$ cat src/rtl/quicksort_exerciser_if.sv
// Handshake bundle between the quicksort exerciser and a sorter.
interface quicksort_exerciser_if #(
    parameter int ARR_WIDTH = 4,
    parameter int ELEM_BITS = 4
);
    logic [ARR_WIDTH*ELEM_BITS-1:0] array_out;
    logic                           enable_out;
    logic [3:0]                     hi_ind;
    logic [3:0]                     lo_ind;
    logic                           array_valid_in;
    logic [ARR_WIDTH*ELEM_BITS-1:0] sorted_array_in;

    modport master (
        output array_out, enable_out, hi_ind, lo_ind,
        input  array_valid_in, sorted_array_in
    );

    modport slave (
        input  array_out, enable_out, hi_ind, lo_ind,
        output array_valid_in, sorted_array_in
    );
endinterface

$ cat src/rtl/quicksort_exerciser.sv
// Exhaustive stimulus engine and checker for a quicksort sorter.
module quicksort_exerciser #(
    parameter int ARR_WIDTH  = 4,
    parameter int ELEM_BITS  = 4,
    parameter int VAL_BITS   = 3,
    parameter int GAP_CYCLES = 2,
    parameter int TIMEOUT    = 1024
) (
    input  logic                           clock,
    input  logic                           reset,
    input  logic                           start,
    quicksort_exerciser_if.master          bus,
    output logic                           busy,
    output logic                           done,
    output logic [31:0]                    pass_count,
    output logic [31:0]                    fail_count,
    output logic [31:0]                    timeout_count,
    output logic [ARR_WIDTH*ELEM_BITS-1:0] first_fail,
    output logic                           first_fail_valid
);
    localparam int AW = ARR_WIDTH * ELEM_BITS;
    localparam int VW = ARR_WIDTH * VAL_BITS;
    localparam int SW = ELEM_BITS + $clog2(ARR_WIDTH);

    typedef enum logic [2:0] {IDLE, DRIVE, CHECK, GAP, DONE} state_t;

    state_t        state;
    state_t        state_next;
    logic [VW-1:0] vec;
    logic [AW-1:0] vec_arr;
    logic [AW-1:0] result;
    logic [31:0]   tick;
    logic          clear;
    logic          latch;
    logic          pass_inc;
    logic          fail_inc;
    logic          to_inc;
    logic          vec_inc;
    logic          in_order;
    logic [SW-1:0] sum_in;
    logic [SW-1:0] sum_out;

    always_comb begin
        vec_arr = '0;
        for (int k = 0; k < ARR_WIDTH; k++)
            vec_arr[k*ELEM_BITS +: ELEM_BITS] =
                ELEM_BITS'(vec[k*VAL_BITS +: VAL_BITS]);
    end

    // Element 0 lives in the top field, so field f+1 precedes field f.
    always_comb begin
        in_order = 1'b1;
        sum_in   = '0;
        sum_out  = '0;
        for (int i = 0; i < ARR_WIDTH; i++) begin
            sum_in  = sum_in + SW'(vec_arr[i*ELEM_BITS +: ELEM_BITS]);
            sum_out = sum_out + SW'(result[i*ELEM_BITS +: ELEM_BITS]);
        end
        for (int i = 0; i + 1 < ARR_WIDTH; i++)
            if (result[(i+1)*ELEM_BITS +: ELEM_BITS] >
                result[i*ELEM_BITS +: ELEM_BITS])
                in_order = 1'b0;
    end

    always_ff @(posedge clock) begin
        if (!reset)
            state <= IDLE;
        else
            state <= state_next;
    end

    always_comb begin
        state_next = state;
        clear      = 1'b0;
        latch      = 1'b0;
        pass_inc   = 1'b0;
        fail_inc   = 1'b0;
        to_inc     = 1'b0;
        vec_inc    = 1'b0;
        unique case (state)
            IDLE, DONE: begin
                if (start) begin
                    clear      = 1'b1;
                    state_next = DRIVE;
                end
            end
            DRIVE: begin
                if (bus.array_valid_in) begin
                    latch      = 1'b1;
                    state_next = CHECK;
                end else if (tick == 32'(TIMEOUT - 1)) begin
                    fail_inc   = 1'b1;
                    to_inc     = 1'b1;
                    state_next = GAP;
                end
            end
            CHECK: begin
                if (in_order && sum_in == sum_out)
                    pass_inc = 1'b1;
                else
                    fail_inc = 1'b1;
                state_next = GAP;
            end
            GAP: begin
                if (tick + 32'd1 >= 32'(GAP_CYCLES) && !bus.array_valid_in) begin
                    if (&vec) begin
                        state_next = DONE;
                    end else begin
                        vec_inc    = 1'b1;
                        state_next = DRIVE;
                    end
                end
            end
            default: state_next = IDLE;
        endcase
    end

    always_ff @(posedge clock) begin
        if (!reset) begin
            vec              <= '0;
            result           <= '0;
            tick             <= '0;
            pass_count       <= '0;
            fail_count       <= '0;
            timeout_count    <= '0;
            first_fail       <= '0;
            first_fail_valid <= 1'b0;
        end else begin
            // tick measures time spent in the current state
            if (state_next != state)
                tick <= '0;
            else if (tick != '1)
                tick <= tick + 32'd1;
            if (clear) begin
                vec              <= '0;
                pass_count       <= '0;
                fail_count       <= '0;
                timeout_count    <= '0;
                first_fail       <= '0;
                first_fail_valid <= 1'b0;
            end
            if (latch)
                result <= bus.sorted_array_in;
            if (vec_inc)
                vec <= vec + 1'b1;
            if (pass_inc && pass_count != '1)
                pass_count <= pass_count + 32'd1;
            if (fail_inc && fail_count != '1)
                fail_count <= fail_count + 32'd1;
            if (to_inc && timeout_count != '1)
                timeout_count <= timeout_count + 32'd1;
            if (fail_inc && !first_fail_valid) begin
                first_fail       <= vec_arr;
                first_fail_valid <= 1'b1;
            end
        end
    end

    assign bus.enable_out = (state == DRIVE);
    assign bus.array_out  = vec_arr;
    assign bus.hi_ind     = 4'(ARR_WIDTH - 1);
    assign bus.lo_ind     = 4'd0;
    assign busy           = (state == DRIVE) || (state == CHECK) || (state == GAP);
    assign done           = (state == DONE);
endmodule

$ cat src/flat_wrapper.sv
// flat-port wrapper written by rule: the top's interface ports become plain ports
module quicksort_exerciser_flat 
#(
    parameter int ARR_WIDTH  = 4,
    parameter int ELEM_BITS  = 4,
    parameter int VAL_BITS   = 3,
    parameter int GAP_CYCLES = 2,
    parameter int TIMEOUT    = 1024
)
  (clock, reset, start, busy, done, pass_count, fail_count, timeout_count, first_fail, first_fail_valid, bus_array_out, bus_enable_out, bus_hi_ind, bus_lo_ind, bus_array_valid_in, bus_sorted_array_in);
  quicksort_exerciser_if #(.ARR_WIDTH(ARR_WIDTH), .ELEM_BITS(ELEM_BITS)) bus_i ();
  input  logic clock;
  input  logic reset;
  input  logic start;
  output logic busy;
  output logic done;
  output logic [31:0] pass_count;
  output logic [31:0] fail_count;
  output logic [31:0] timeout_count;
  output logic [ARR_WIDTH*ELEM_BITS-1:0] first_fail;
  output logic first_fail_valid;
  output wire logic [$bits(bus_i.array_out)-1:0] bus_array_out;
  output wire logic [$bits(bus_i.enable_out)-1:0] bus_enable_out;
  output wire logic [$bits(bus_i.hi_ind)-1:0] bus_hi_ind;
  output wire logic [$bits(bus_i.lo_ind)-1:0] bus_lo_ind;
  input wire logic [$bits(bus_i.array_valid_in)-1:0] bus_array_valid_in;
  input wire logic [$bits(bus_i.sorted_array_in)-1:0] bus_sorted_array_in;
  assign bus_array_out = bus_i.array_out;
  assign bus_enable_out = bus_i.enable_out;
  assign bus_hi_ind = bus_i.hi_ind;
  assign bus_lo_ind = bus_i.lo_ind;
  assign bus_i.array_valid_in = bus_array_valid_in;
  assign bus_i.sorted_array_in = bus_sorted_array_in;
  quicksort_exerciser #(.ARR_WIDTH(ARR_WIDTH), .ELEM_BITS(ELEM_BITS), .VAL_BITS(VAL_BITS), .GAP_CYCLES(GAP_CYCLES), .TIMEOUT(TIMEOUT)) u_core (.clock(clock), .reset(reset), .start(start), .bus(bus_i), .busy(busy), .done(done), .pass_count(pass_count), .fail_count(fail_count), .timeout_count(timeout_count), .first_fail(first_fail), .first_fail_valid(first_fail_valid));
endmodule
$ cat config.mk
export PLATFORM = ihp-sg13g2
export DESIGN_NAME = quicksort_exerciser_flat
export DESIGN_NICKNAME = d
export VERILOG_FILES = /design/src/rtl/quicksort_exerciser_if.sv /design/src/rtl/quicksort_exerciser.sv /design/src/flat_wrapper.sv
export SDC_FILE = /design/constraint.sdc
export NUM_CORES = 1
export LEC_CHECK = 0
export BUFFER_PORTS_ARGS = -buffer_cell sg13g2_buf_4
export CAP_MARGIN = 15
export CELL_PAD_IN_SITES_DETAIL_PLACEMENT = 0
export CELL_PAD_IN_SITES_GLOBAL_PLACEMENT = 1
export CORE_ASPECT_RATIO = 0.8
export CORE_MARGIN = 18
export CORE_UTILIZATION = 44
export CTS_BUF_LIST = sg13g2_buf_2 sg13g2_buf_4 sg13g2_buf_8
export CTS_CLUSTER_DIAMETER = 60
export CTS_CLUSTER_SIZE = 7
export DETAILED_ROUTE_END_ITERATION = 10
export PLACE_DENSITY = 0.78
export REMOVE_ABC_BUFFERS = 1
export SETUP_SLACK_MARGIN = 0.05
export SYNTH_ARGS = -nofsm -noshare
export SYNTH_HDL_FRONTEND = slang
export SYNTH_SLANG_ARGS = --single-unit
$ cat constraint.sdc
create_clock -name clock -period 3.6 [get_ports clock]
set_input_delay 0.18 -clock clock [delete_from_list [all_inputs] [get_ports clock]]
set_output_delay 0.18 -clock clock [all_outputs]
set_load 0.02 [all_outputs]
==> impl_metrics.tcl, run 1 <==
set metrics [dict create \
    max_cap_viol_count 0 \
    violations "fanout limit" \
    postCtsSetupBuffers 0 \
    drt-pass1-iter-count 5 \
    fin_setup_tns_ns 0 \
    synth_ff_type "dfrbpq_1" \
    crit_path_end_kind "flip-flop" \
    cts_resized 0 \
    yosys_warnings 1 \
    grt_pass1_vias 10320 \
    slew_viol_final 0 \
    core_area_sq_um 45090 \
    port_buffers 143 \
    drt_iter0_drc 457 \
    drive_gt1_share_pct 12.11 \
    slowest_delay_ns 0.35 \
    cts_tree "built" \
    area_growth_syn_to_layout_pct 19.71 \
    avgSynthCellArea_sq_um 14.44 \
    cts_made_buffers 49 \
    antenna_left 0 \
    setup_viol 0 \
    die_x_um 275.1 \
    fin_skew_ns 0.008621 \
    clock_path_buffers 3 \
    crit_path_max_fanout 8 \
    intPower_mw 3.700 \
    hold_viol 0 \
    drv_fanout 1 \
    fin_crit_sh_pct 88.12 \
    syn-instance-count 1393 \
    antenna_found_initial 0 \
    critPathArrivalTime_ns 3.36 \
    fmax_mhz 315.2 \
    tightest_slew_ns 0.4951 \
    cp.required_ns 3.79 \
    slew_headroom_pct 80.25 \
    power_frac_seq_pct 58.5 \
    hold_buffers 0 \
    htreeDepth 5 \
    grt.total_usage_pct 8.632 \
    hpwl_um 31810 \
    fillers 2634 \
    wl_per_cell_um 23.69 \
    ys_seq_area_share_pct 41.88 \
    power_frac_clock_pct 35.6 \
    via_per_inst 5.841 \
    p_sw_share_pct 17.31 \
    path_class "flip-flop to flip-flop" \
    wl_um 40880 \
    path_cells "xor2_1 -> nor4_1 -> nor4_1 -> a21o_1 -> a221oi_1 -> or3_1 -> or4_1 -> a221oi_1 -> buf_1 -> buf_1 -> and2_1 -> a21oi_2 -> buf_1 -> buf_1 -> a21o_1" \
    p_total_mw 4.477 \
    leakage_nw 1420 \
    num_antenna_cells 0 \
    stdcell_count 1726 \
    start_util_pct 44.62 \
    startpoint_type "flip-flop" \
    num_rows 50 \
    gp_congestion 0.5183 \
    nNetsFinal 1736 \
    cp_common_cell "buf_1" \
    synth-seq-cells 172 \
    taps 0 \
    boundaryPins 160 \
    cpMaxStageDelayCell "nor4_1" \
    clk_latency_ns 0.31 \
    ir_drop_mv 7.454 \
    net-switching-power_mw 0.7751 \
    grt.overflow.total 0 \
    placedCellCount 1664 \
    drc 0 \
    die_y_um 227.3 \
    period_needed_ns 3.172 \
    root_buffer "buf_8" \
    grt_max_degree 17 \
    grt_first_pass_wirelength_um 66070 \
    path_clk_slew_ns 0.03 \
    hp-class "input pin to flip-flop" \
    status "finished, violations left" \
    combPwrFrac_pct 5.9 \
    p_per_area_nw_per_um2 185.9 \
    dieArea_sq_um 62510 \
    yosys.cell_types.count 37 \
    clock-sinks 172 \
    rsz0062_at_grt "no" \
    vias 10080 \
    syn-cell-area_sq_um 20120 \
]
[path summary, 6_finish.rpt]
| kind | slack (ns) | startpoint | to | cells past startpoint |
|---|---|---|---|---|
| max | 0.43 | u_core.vec[1] | u_core.pass_count[0] | 15 |
| min | 0.05 | bus_sorted_array_in[6] | u_core.result[6] | 3 |
| max reg2reg | 0.43 | u_core.vec[1] | u_core.pass_count[0] | 15 |
| min reg2reg | 0.30 | u_core.vec[3] | u_core.vec[3] | 1 |
[synthesized netlist by cell type, drive strengths merged, types with 5 or more instances]
library cell	n	area (sq um)
nand4	43	468.1
and2	55	499.0
buf	140	1295
a21oi	154	1403
or3	5	63.50
nor2b	16	145.2
o21ai	96	870.9
nor2	100	729.4
xnor2	39	566.1
and3	23	292.1
dfrbpq	172	8426
nand3	72	653.2
nor4	24	326.6
a221oi	21	304.8
nand2	119	863.7
nand3b	11	139.7
or2	35	317.5
xor2	25	362.9
nand2b	35	323.0
inv	66	359.3
a21o	59	749.3
mux2	12	217.7
a22oi	22	238.7
and4	9	132.5
nor3	36	326.6
[power by group through the flow]
| stage | sequential (mW) | clock (mW) | combinational [mW] |
|---|---|---|---|
| final | 2.62 | 1.59 | 0.264 |
| after global placement | 2.64 | 0 | 0.261 |
| after floorplan | 2.64 | 0 | 0.165 |
| after CTS | 2.62 | 1.63 | 0.264 |
| after detailed placement | 2.64 | 0 | 0.263 |
| after global routing | 2.62 | 1.71 | 0.302 |
[logic make-up after synthesis]
logic type / synth area share, %
and+or+nand+nor: 26.39
AOI/OAI and AO/OA: 17.73
buffers and inverters: 8.225
DFF: 41.88
xor gates and xnor gates: 4.618
muxes: 1.082
other: 0.07215
[flip-flops by register name, indices dropped and copies added, names as in the netlist]
register and flops:
u_core.timeout_count 32, u_core.tick 32, u_core.pass_count 32, u_core.result 16, u_core.first_fail_valid 1, u_core.state 3
u_core.vec 12, u_core.fail_count 32, u_core.first_fail 12
[per-stage QoR]
stage	hold slack (ns)	worst slack (ns)	cell area [sq um]	utilization, %
after floorplan	0.2617	0.1071	20170	-
after global placement	0.2846	0.5212	22850	50.68
after detailed placement	0.2927	0.3799	22850	50.68
after CTS	0.02621	0.3317	24070	53.38
after global routing	0.02437	0.1357	24080	53.42
final	0.04868	0.4275	24080	53.42
[layout by cell type, fill, tap and decap left out, types with 49 or more instances in the layout]
master,n
a21oi_1,153
inv_1,78
tiehi,174
buf_1,79
a21o_1,59
nand3_1,72
dfrbpq_1,172
nand2_1,119
buf_4,144
o21ai_1,96
nor2_1,99
and2_1,55
buf_8,49
[routing by layer]
layer	GRT usage, %	wire length [um]	vias up
Metal1	-	-	5387
Metal2	20.97	21530	4518
Metal3	14.20	18410	169
Metal4	0.1114	906	8
Metal5	0	30	-
[layout make-up]
cell class	instances	area, sq um	area share, %
multi-input combinational	1013	10020	41.62
sequential	172	8426	34.99
timing repair buffer	226	2691	11.17
tie	188	1364	5.665
clock buffer	49	1156	4.799
inverter	66	359.3	1.492
clock inverter	12	65.32	0.2712
[critical path, delay by kind of cell (launching register included)]
family,cells,cell delay [ns]
AO/OA/AOI/OAI,5,0.80
XOR/XNOR,1,0.30
buffers and inverters,4,0.67
flip-flops,1,0.25
AND/OR/NAND/NOR,5,1.05
(Power assumes the default switching activity.)
==> run 2: changes to the inputs <==
--- a/config.mk
+++ b/config.mk
@@ -5,7 +5,7 @@
 export SDC_FILE = /design/constraint.sdc
 export NUM_CORES = 1
 export LEC_CHECK = 0
-export BUFFER_PORTS_ARGS = -buffer_cell sg13g2_buf_4
+export BUFFER_PORTS_ARGS = -buffer_cell sg13g2_buf_1
 export CAP_MARGIN = 15
 export CELL_PAD_IN_SITES_DETAIL_PLACEMENT = 0
 export CELL_PAD_IN_SITES_GLOBAL_PLACEMENT = 1
==> impl_metrics.tcl, run 2 (synthesis results as in run 1) <==
set metrics [dict create \
    status "finished, violations left" \
    violations "fanout limit" \
    max_cap_viol_count 0 \
    hold_path_depth 3 \
    grt.overflow.total 0 \
    final_cell_mix "226 x buf_1, 174 x tiehi, 172 x dfrbpq_1, 153 x a21oi_1, 119 x nand2_1" \
    final_common_cell "buf_1" \
    antenna_found_initial 0 \
    area_growth_syn_to_layout_pct 14.54 \
    vias 10080 \
    fin_setup_tns_ns 0 \
    ir_drop_mv 13.64 \
    leakage_nw 1458 \
    nNetsFinal 1737 \
    drv_fanout 1 \
    cts_resized 0 \
    start_util_pct 44.62 \
    stdcell_count 1727 \
    critical_path.reg2reg.startpoint "u_core.pass_count[1]" \
    grt.total_usage_pct 8.499 \
    drt-pass1-iter-count 4 \
    drc 0 \
    slew_viol_final 0 \
    critPathArrivalTime_ns 3.19 \
    crit_path_max_fanout 8 \
    rrSetupSlack_ns 0.61 \
    num_antenna_cells 0 \
    path_buf_inv 2 \
    via_per_inst 5.837 \
    root_buffer "buf_8" \
    gp_congestion 0.5141 \
    cp.required_ns 3.79 \
    wl_per_cell_um 23.42 \
    drt-metal2-wl_um 21350 \
    drt_iter0_drc 504 \
    port_buffers 143 \
    period_needed_ns 2.994 \
    boundaryPins 160 \
    fin_skew_ns 0.009124 \
    metal3_length_um 18450 \
    p_total_mw 4.484 \
    cts_tree "built" \
    tightest_slew_ns 0.5591 \
    hp-class "input pin to flip-flop" \
    wl_metal4_um 660 \
    r2r_end "u_core.pass_count[6]" \
    core_area_sq_um 45090 \
    antenna_left 0 \
    die_y_um 227.3 \
    crit_path_end_kind "flip-flop" \
    min_to "u_core.result[5]" \
    wl_um 40450 \
    die_x_um 275.1 \
    utilization_pct 51.11 \
    dieArea_sq_um 62510 \
    slew_headroom_pct 77.70 \
    fin_area_sq_um 23040 \
    grt_max_degree 17 \
    placedCellCount 1666 \
    htreeDepth 5 \
    grt_pass1_vias 10200 \
    hold_buffers 0 \
    hp-start "bus_sorted_array_in[5]" \
    cts_made_buffers 49 \
    setup_viol 0 \
    cpMaxStageDelayCell "nand4_1" \
    critPathTopFamily "simple AND/OR/NAND/NOR gates" \
    hold_viol 0 \
    hpwl_um 31530 \
    num_rows 50 \
    postCtsSetupBuffers 0 \
    clock-sinks 172 \
    grt_first_pass_wirelength_um 64890 \
    postPlaceCellArea_sq_um 21820 \
    p_per_area_nw_per_um2 194.6 \
    startpoint_type "flip-flop" \
    fmax_mhz 334.0 \
    drive_gt1_share_pct 3.648 \
    path_class "flip-flop to flip-flop" \
    fin_crit_sh_pct 83.18 \
    rsz0062_at_grt "no" \
    path_clk_slew_ns 0.03 \
    taps 0 \
    clock_path_buffers 3 \
    reg2reg_depth 12 \
    path_cells "nand4_1 -> nor4_2 -> nand4_1 -> nor4_2 -> and4_2 -> and3_2 -> and3_2 -> nand3_1 -> a21oi_2 -> buf_1 -> buf_1 -> a21o_1" \
    clk_latency_ns 0.31 \
    slowest_delay_ns 0.35 \
]
run 2: cell count changes in the layout (fill, tap and decap cells not counted), sizes merged:
cell  before  now
buf      275  276
run 2: worst max-delay path by stage:
stage / from / endpoint / slack, ns / depth (start not counted)
after floorplan: u_core.tick[0] / u_core.tick[1] / 0.11 / 10
after global placement: u_core.pass_count[0] / u_core.pass_count[7] / 0.65 / 12
after detailed placement: u_core.pass_count[1] / u_core.pass_count[6] / 0.57 / 12
after CTS: u_core.pass_count[1] / u_core.pass_count[6] / 0.55 / 12
after global routing: u_core.pass_count[0] / u_core.pass_count[3] / 0.28 / 12
final: u_core.pass_count[1] / u_core.pass_count[6] / 0.61 / 12
run 2: final cells by class:
cell class / instances / area, sq um
fillers: 2660 / 22050
tie cells: 188 / 1364
repair buffers: 227 / 1649
clock buffers: 49 / 1156
multi-input cells: 1013 / 10020
flip-flops and latches: 172 / 8426
inverters: 66 / 359.3
clock inverters: 12 / 65.32
run 2: per-layer routing:
metal	up-vias	track usage [%]	part of all wire [%]
Metal5	-	0	0
Metal4	0	0	1.6
Metal3	148	13.92	46
Metal1	5392	-	-
Metal2	4541	20.85	53
run 2: per-stage QoR:
stage | setup WS [ns] | hold slack [ns]
final | 0.6056 | 0.04577
after detailed placement | 0.5698 | 0.2995
after floorplan | 0.1071 | 0.2617
after global routing | 0.2804 | 0.01778
after global placement | 0.6484 | 0.2952
after CTS | 0.5478 | 0.02211
run 2: worst register-to-register path, stage delays in order, from the launching register on:
cell and delay [ns]:
dfrbpq_1 0.24, nand4_1 0.31, nor4_2 0.29, nand4_1 0.35, nor4_2 0.28, and4_2 0.26, and3_2 0.17, and3_2 0.17
nand3_1 0.12, a21oi_2 0.16, buf_1 0.18, buf_1 0.20, a21o_1 0.15
run 2: report_power, final:
part           switching (mW)  internal (mW)
Sequential             0.0133           2.61
Clock                   0.598           1.01
Combinational           0.181         0.0772
Total                   0.792           3.69
==> run 3: changes to the inputs <==
--- a/config.mk
+++ b/config.mk
@@ -11,7 +11,7 @@
 export CELL_PAD_IN_SITES_GLOBAL_PLACEMENT = 1
 export CORE_ASPECT_RATIO = 0.8
 export CORE_MARGIN = 18
-export CORE_UTILIZATION = 44
+export CORE_UTILIZATION = 42
 export CTS_BUF_LIST = sg13g2_buf_2 sg13g2_buf_4 sg13g2_buf_8
 export CTS_CLUSTER_DIAMETER = 60
 export CTS_CLUSTER_SIZE = 7
==> constraint.sdc (replaced) <==
create_clock -name clock -period 2.5 [get_ports clock]
set_input_delay 0.125 -clock clock [delete_from_list [all_inputs] [get_ports clock]]
set_output_delay 0.125 -clock clock [all_outputs]
set_load 0.02 [all_outputs]
==> impl_metrics.tcl, run 3 (synthesis results as in run 1) <==
set metrics [dict create \
    die_y_um 231.8 \
    power_frac_seq_pct 57.7 \
    status "finished, violations left" \
    violations "fanout limit" \
    p_sw_share_pct 17.77 \
    ir_drop_mv 6.672 \
    hpwl_um 32060 \
    antenna_left 0 \
    crit_path_end_kind "flip-flop" \
    root_buffer "buf_8" \
    boundaryPins 160 \
    via_per_inst 5.714 \
    wl_um 42270 \
    cts_tree "built" \
    leakage_nw 1514 \
    rsz0062_at_grt "yes" \
    nNetsFinal 1824 \
    stdcell_count 1814 \
    fmax_mhz 416.5 \
    fillers 2797 \
    intPower_mw 5.379 \
    antenna_found_initial 0 \
    seq_area_sq_um 8439 \
    path_clk_slew_ns 0.03 \
    gp_congestion 0.5061 \
    power_frac_clock_pct 35.6 \
    cpMaxStageDelayCell "or4_1" \
    drc 0 \
    slew_viol_final 0 \
    taps 0 \
    net-switching-power_mw 1.163 \
    grt.total_usage_pct 8.413 \
    period_needed_ns 2.401 \
    path_class "flip-flop to flip-flop" \
    path_cells "buf_8 -> xnor2_1 -> buf_2 -> a221oi_1 -> buf_4 -> o21ai_1 -> a21o_1 -> a221oi_1 -> or3_1 -> or4_1 -> a221oi_1 -> buf_4 -> nand4_1 -> buf_4 -> buf_8 -> a21oi_2 -> a21o_1" \
    whs_ns 0.1082 \
    drt_iter0_drc 615 \
    drt-pass1-iter-count 4 \
    placedCellCount 1706 \
    crit_path_max_fanout 8 \
    path_buf_inv 6 \
    max_cap_viol_count 0 \
    grt_pass1_vias 10520 \
    hold_viol 0 \
    final_common_cell "buf_1" \
    clock_path_buffers 3 \
    grt_first_pass_wirelength_um 66640 \
    fin_skew_ns 0.008199 \
    startpoint_type "flip-flop" \
    critPathTopFamily "buffers and inverters" \
    num_rows 51 \
    area_growth_syn_to_layout_pct 20.82 \
    grt_max_degree 17 \
    grt.overflow.total 0 \
    drive_gt1_share_pct 7.387 \
    wl_per_cell_um 23.30 \
    combPwrFrac_pct 6.8 \
    p_per_area_nw_per_um2 269.2 \
    critPathArrivalTime_ns 2.60 \
    hp-class "input pin to flip-flop" \
    drv_fanout 1 \
    port_buffers 143 \
    multi_input_area_sq_um 10120 \
    die_x_um 280.7 \
    fin_crit_sh_pct 96.04 \
    dieArea_sq_um 65050 \
    clk_latency_ns 0.31 \
    slowest_delay_ns 0.22 \
    clock-sinks 172 \
    vias 10370 \
    final_cell_mix "252 x buf_1, 174 x tiehi, 165 x dfrbpq_1, 142 x a21oi_1, 117 x nand2_1" \
    start_util_pct 42.71 \
    slew_headroom_pct 82.55 \
    setup_viol 0 \
    cts_made_buffers 49 \
    tightest_slew_ns 0.4375 \
    core_area_sq_um 47100 \
    num_antenna_cells 0 \
    htreeDepth 5 \
    cp.required_ns 2.70 \
]
[run 3: timing repair]
action / in CTS / in global routing
pin swaps: 2 / 22
setup buffers: 4 / 27
resized for setup: 0 / 47
hold buffers: 16 / 0
endpoints found under the setup margin: 10 / 116
hold endpoints to repair: 16 / 0
[run 3: final timing paths]
kind	depth (start not counted)	start	endpoint	slack, ns
hold / removal	3	bus_array_valid_in	u_core.result[14]	0.11
setup reg to reg	17	u_core.vec[1]	u_core.pass_count[11]	0.1
setup / recovery	17	u_core.vec[1]	u_core.pass_count[11]	0.1
hold reg to reg	2	u_core.first_fail_valid	u_core.first_fail_valid	0.31
[run 3: metal layers]
layer   part of all wire, %  wire length [um]  GRT usage, %  vias to the layer above
Metal3                   44             18700         13.76                      185
Metal5                0.031                13             0                        -
Metal2                   53             22590         20.49                     4618
Metal1                    -                 -             -                     5560
Metal4                  2.3               969             0                        2
[run 3: tightest hold or removal path, delay by kind of cell]
| family | cells | cell delay (ns) |
|---|---|---|
| buffers and inverters | 1 | 0.13 |
| AO/OA/AOI/OAI | 1 | 0.05 |
| AND/OR/NAND/NOR | 1 | 0.07 |
[run 3: stage by stage]
| stage | cell area (sq um) | setup TNS, ns | worst slack, ns | total power [mW] | util (%) |
|---|---|---|---|---|---|
| after floorplan | 20170 | -77.00 | -0.9929 | 4.041 | - |
| after global placement | 22310 | 0 | 0.04038 | 4.201 | 47.37 |
| after detailed placement | 22310 | 0 | 0.04283 | 4.206 | 47.37 |
| after CTS | 23830 | 0 | 0.05684 | 6.563 | 50.59 |
| after global routing | 24310 | -2.156 | -0.07122 | 6.781 | 51.60 |
| final | 24310 | 0 | 0.09897 | 6.543 | 51.60 |
[run 3: power by group through the flow]
stage                     logic (mW)  registers, mW  clock network [mW]
final                          0.443           3.77                2.33
after global routing           0.498           3.77                2.51
after CTS                      0.416           3.77                2.38
after detailed placement       0.400           3.81                   0
after global placement         0.396           3.81                   0
after floorplan                0.237           3.80                   0
[run 3: cell type report]
cell class	count	area share (%)
inverter	66	1.486
multi-input combinational	1013	41.65
sequential	172	34.72
clock inverter	12	0.2687
tie	188	5.614
clock buffer	49	4.755
timing repair buffer	314	11.51
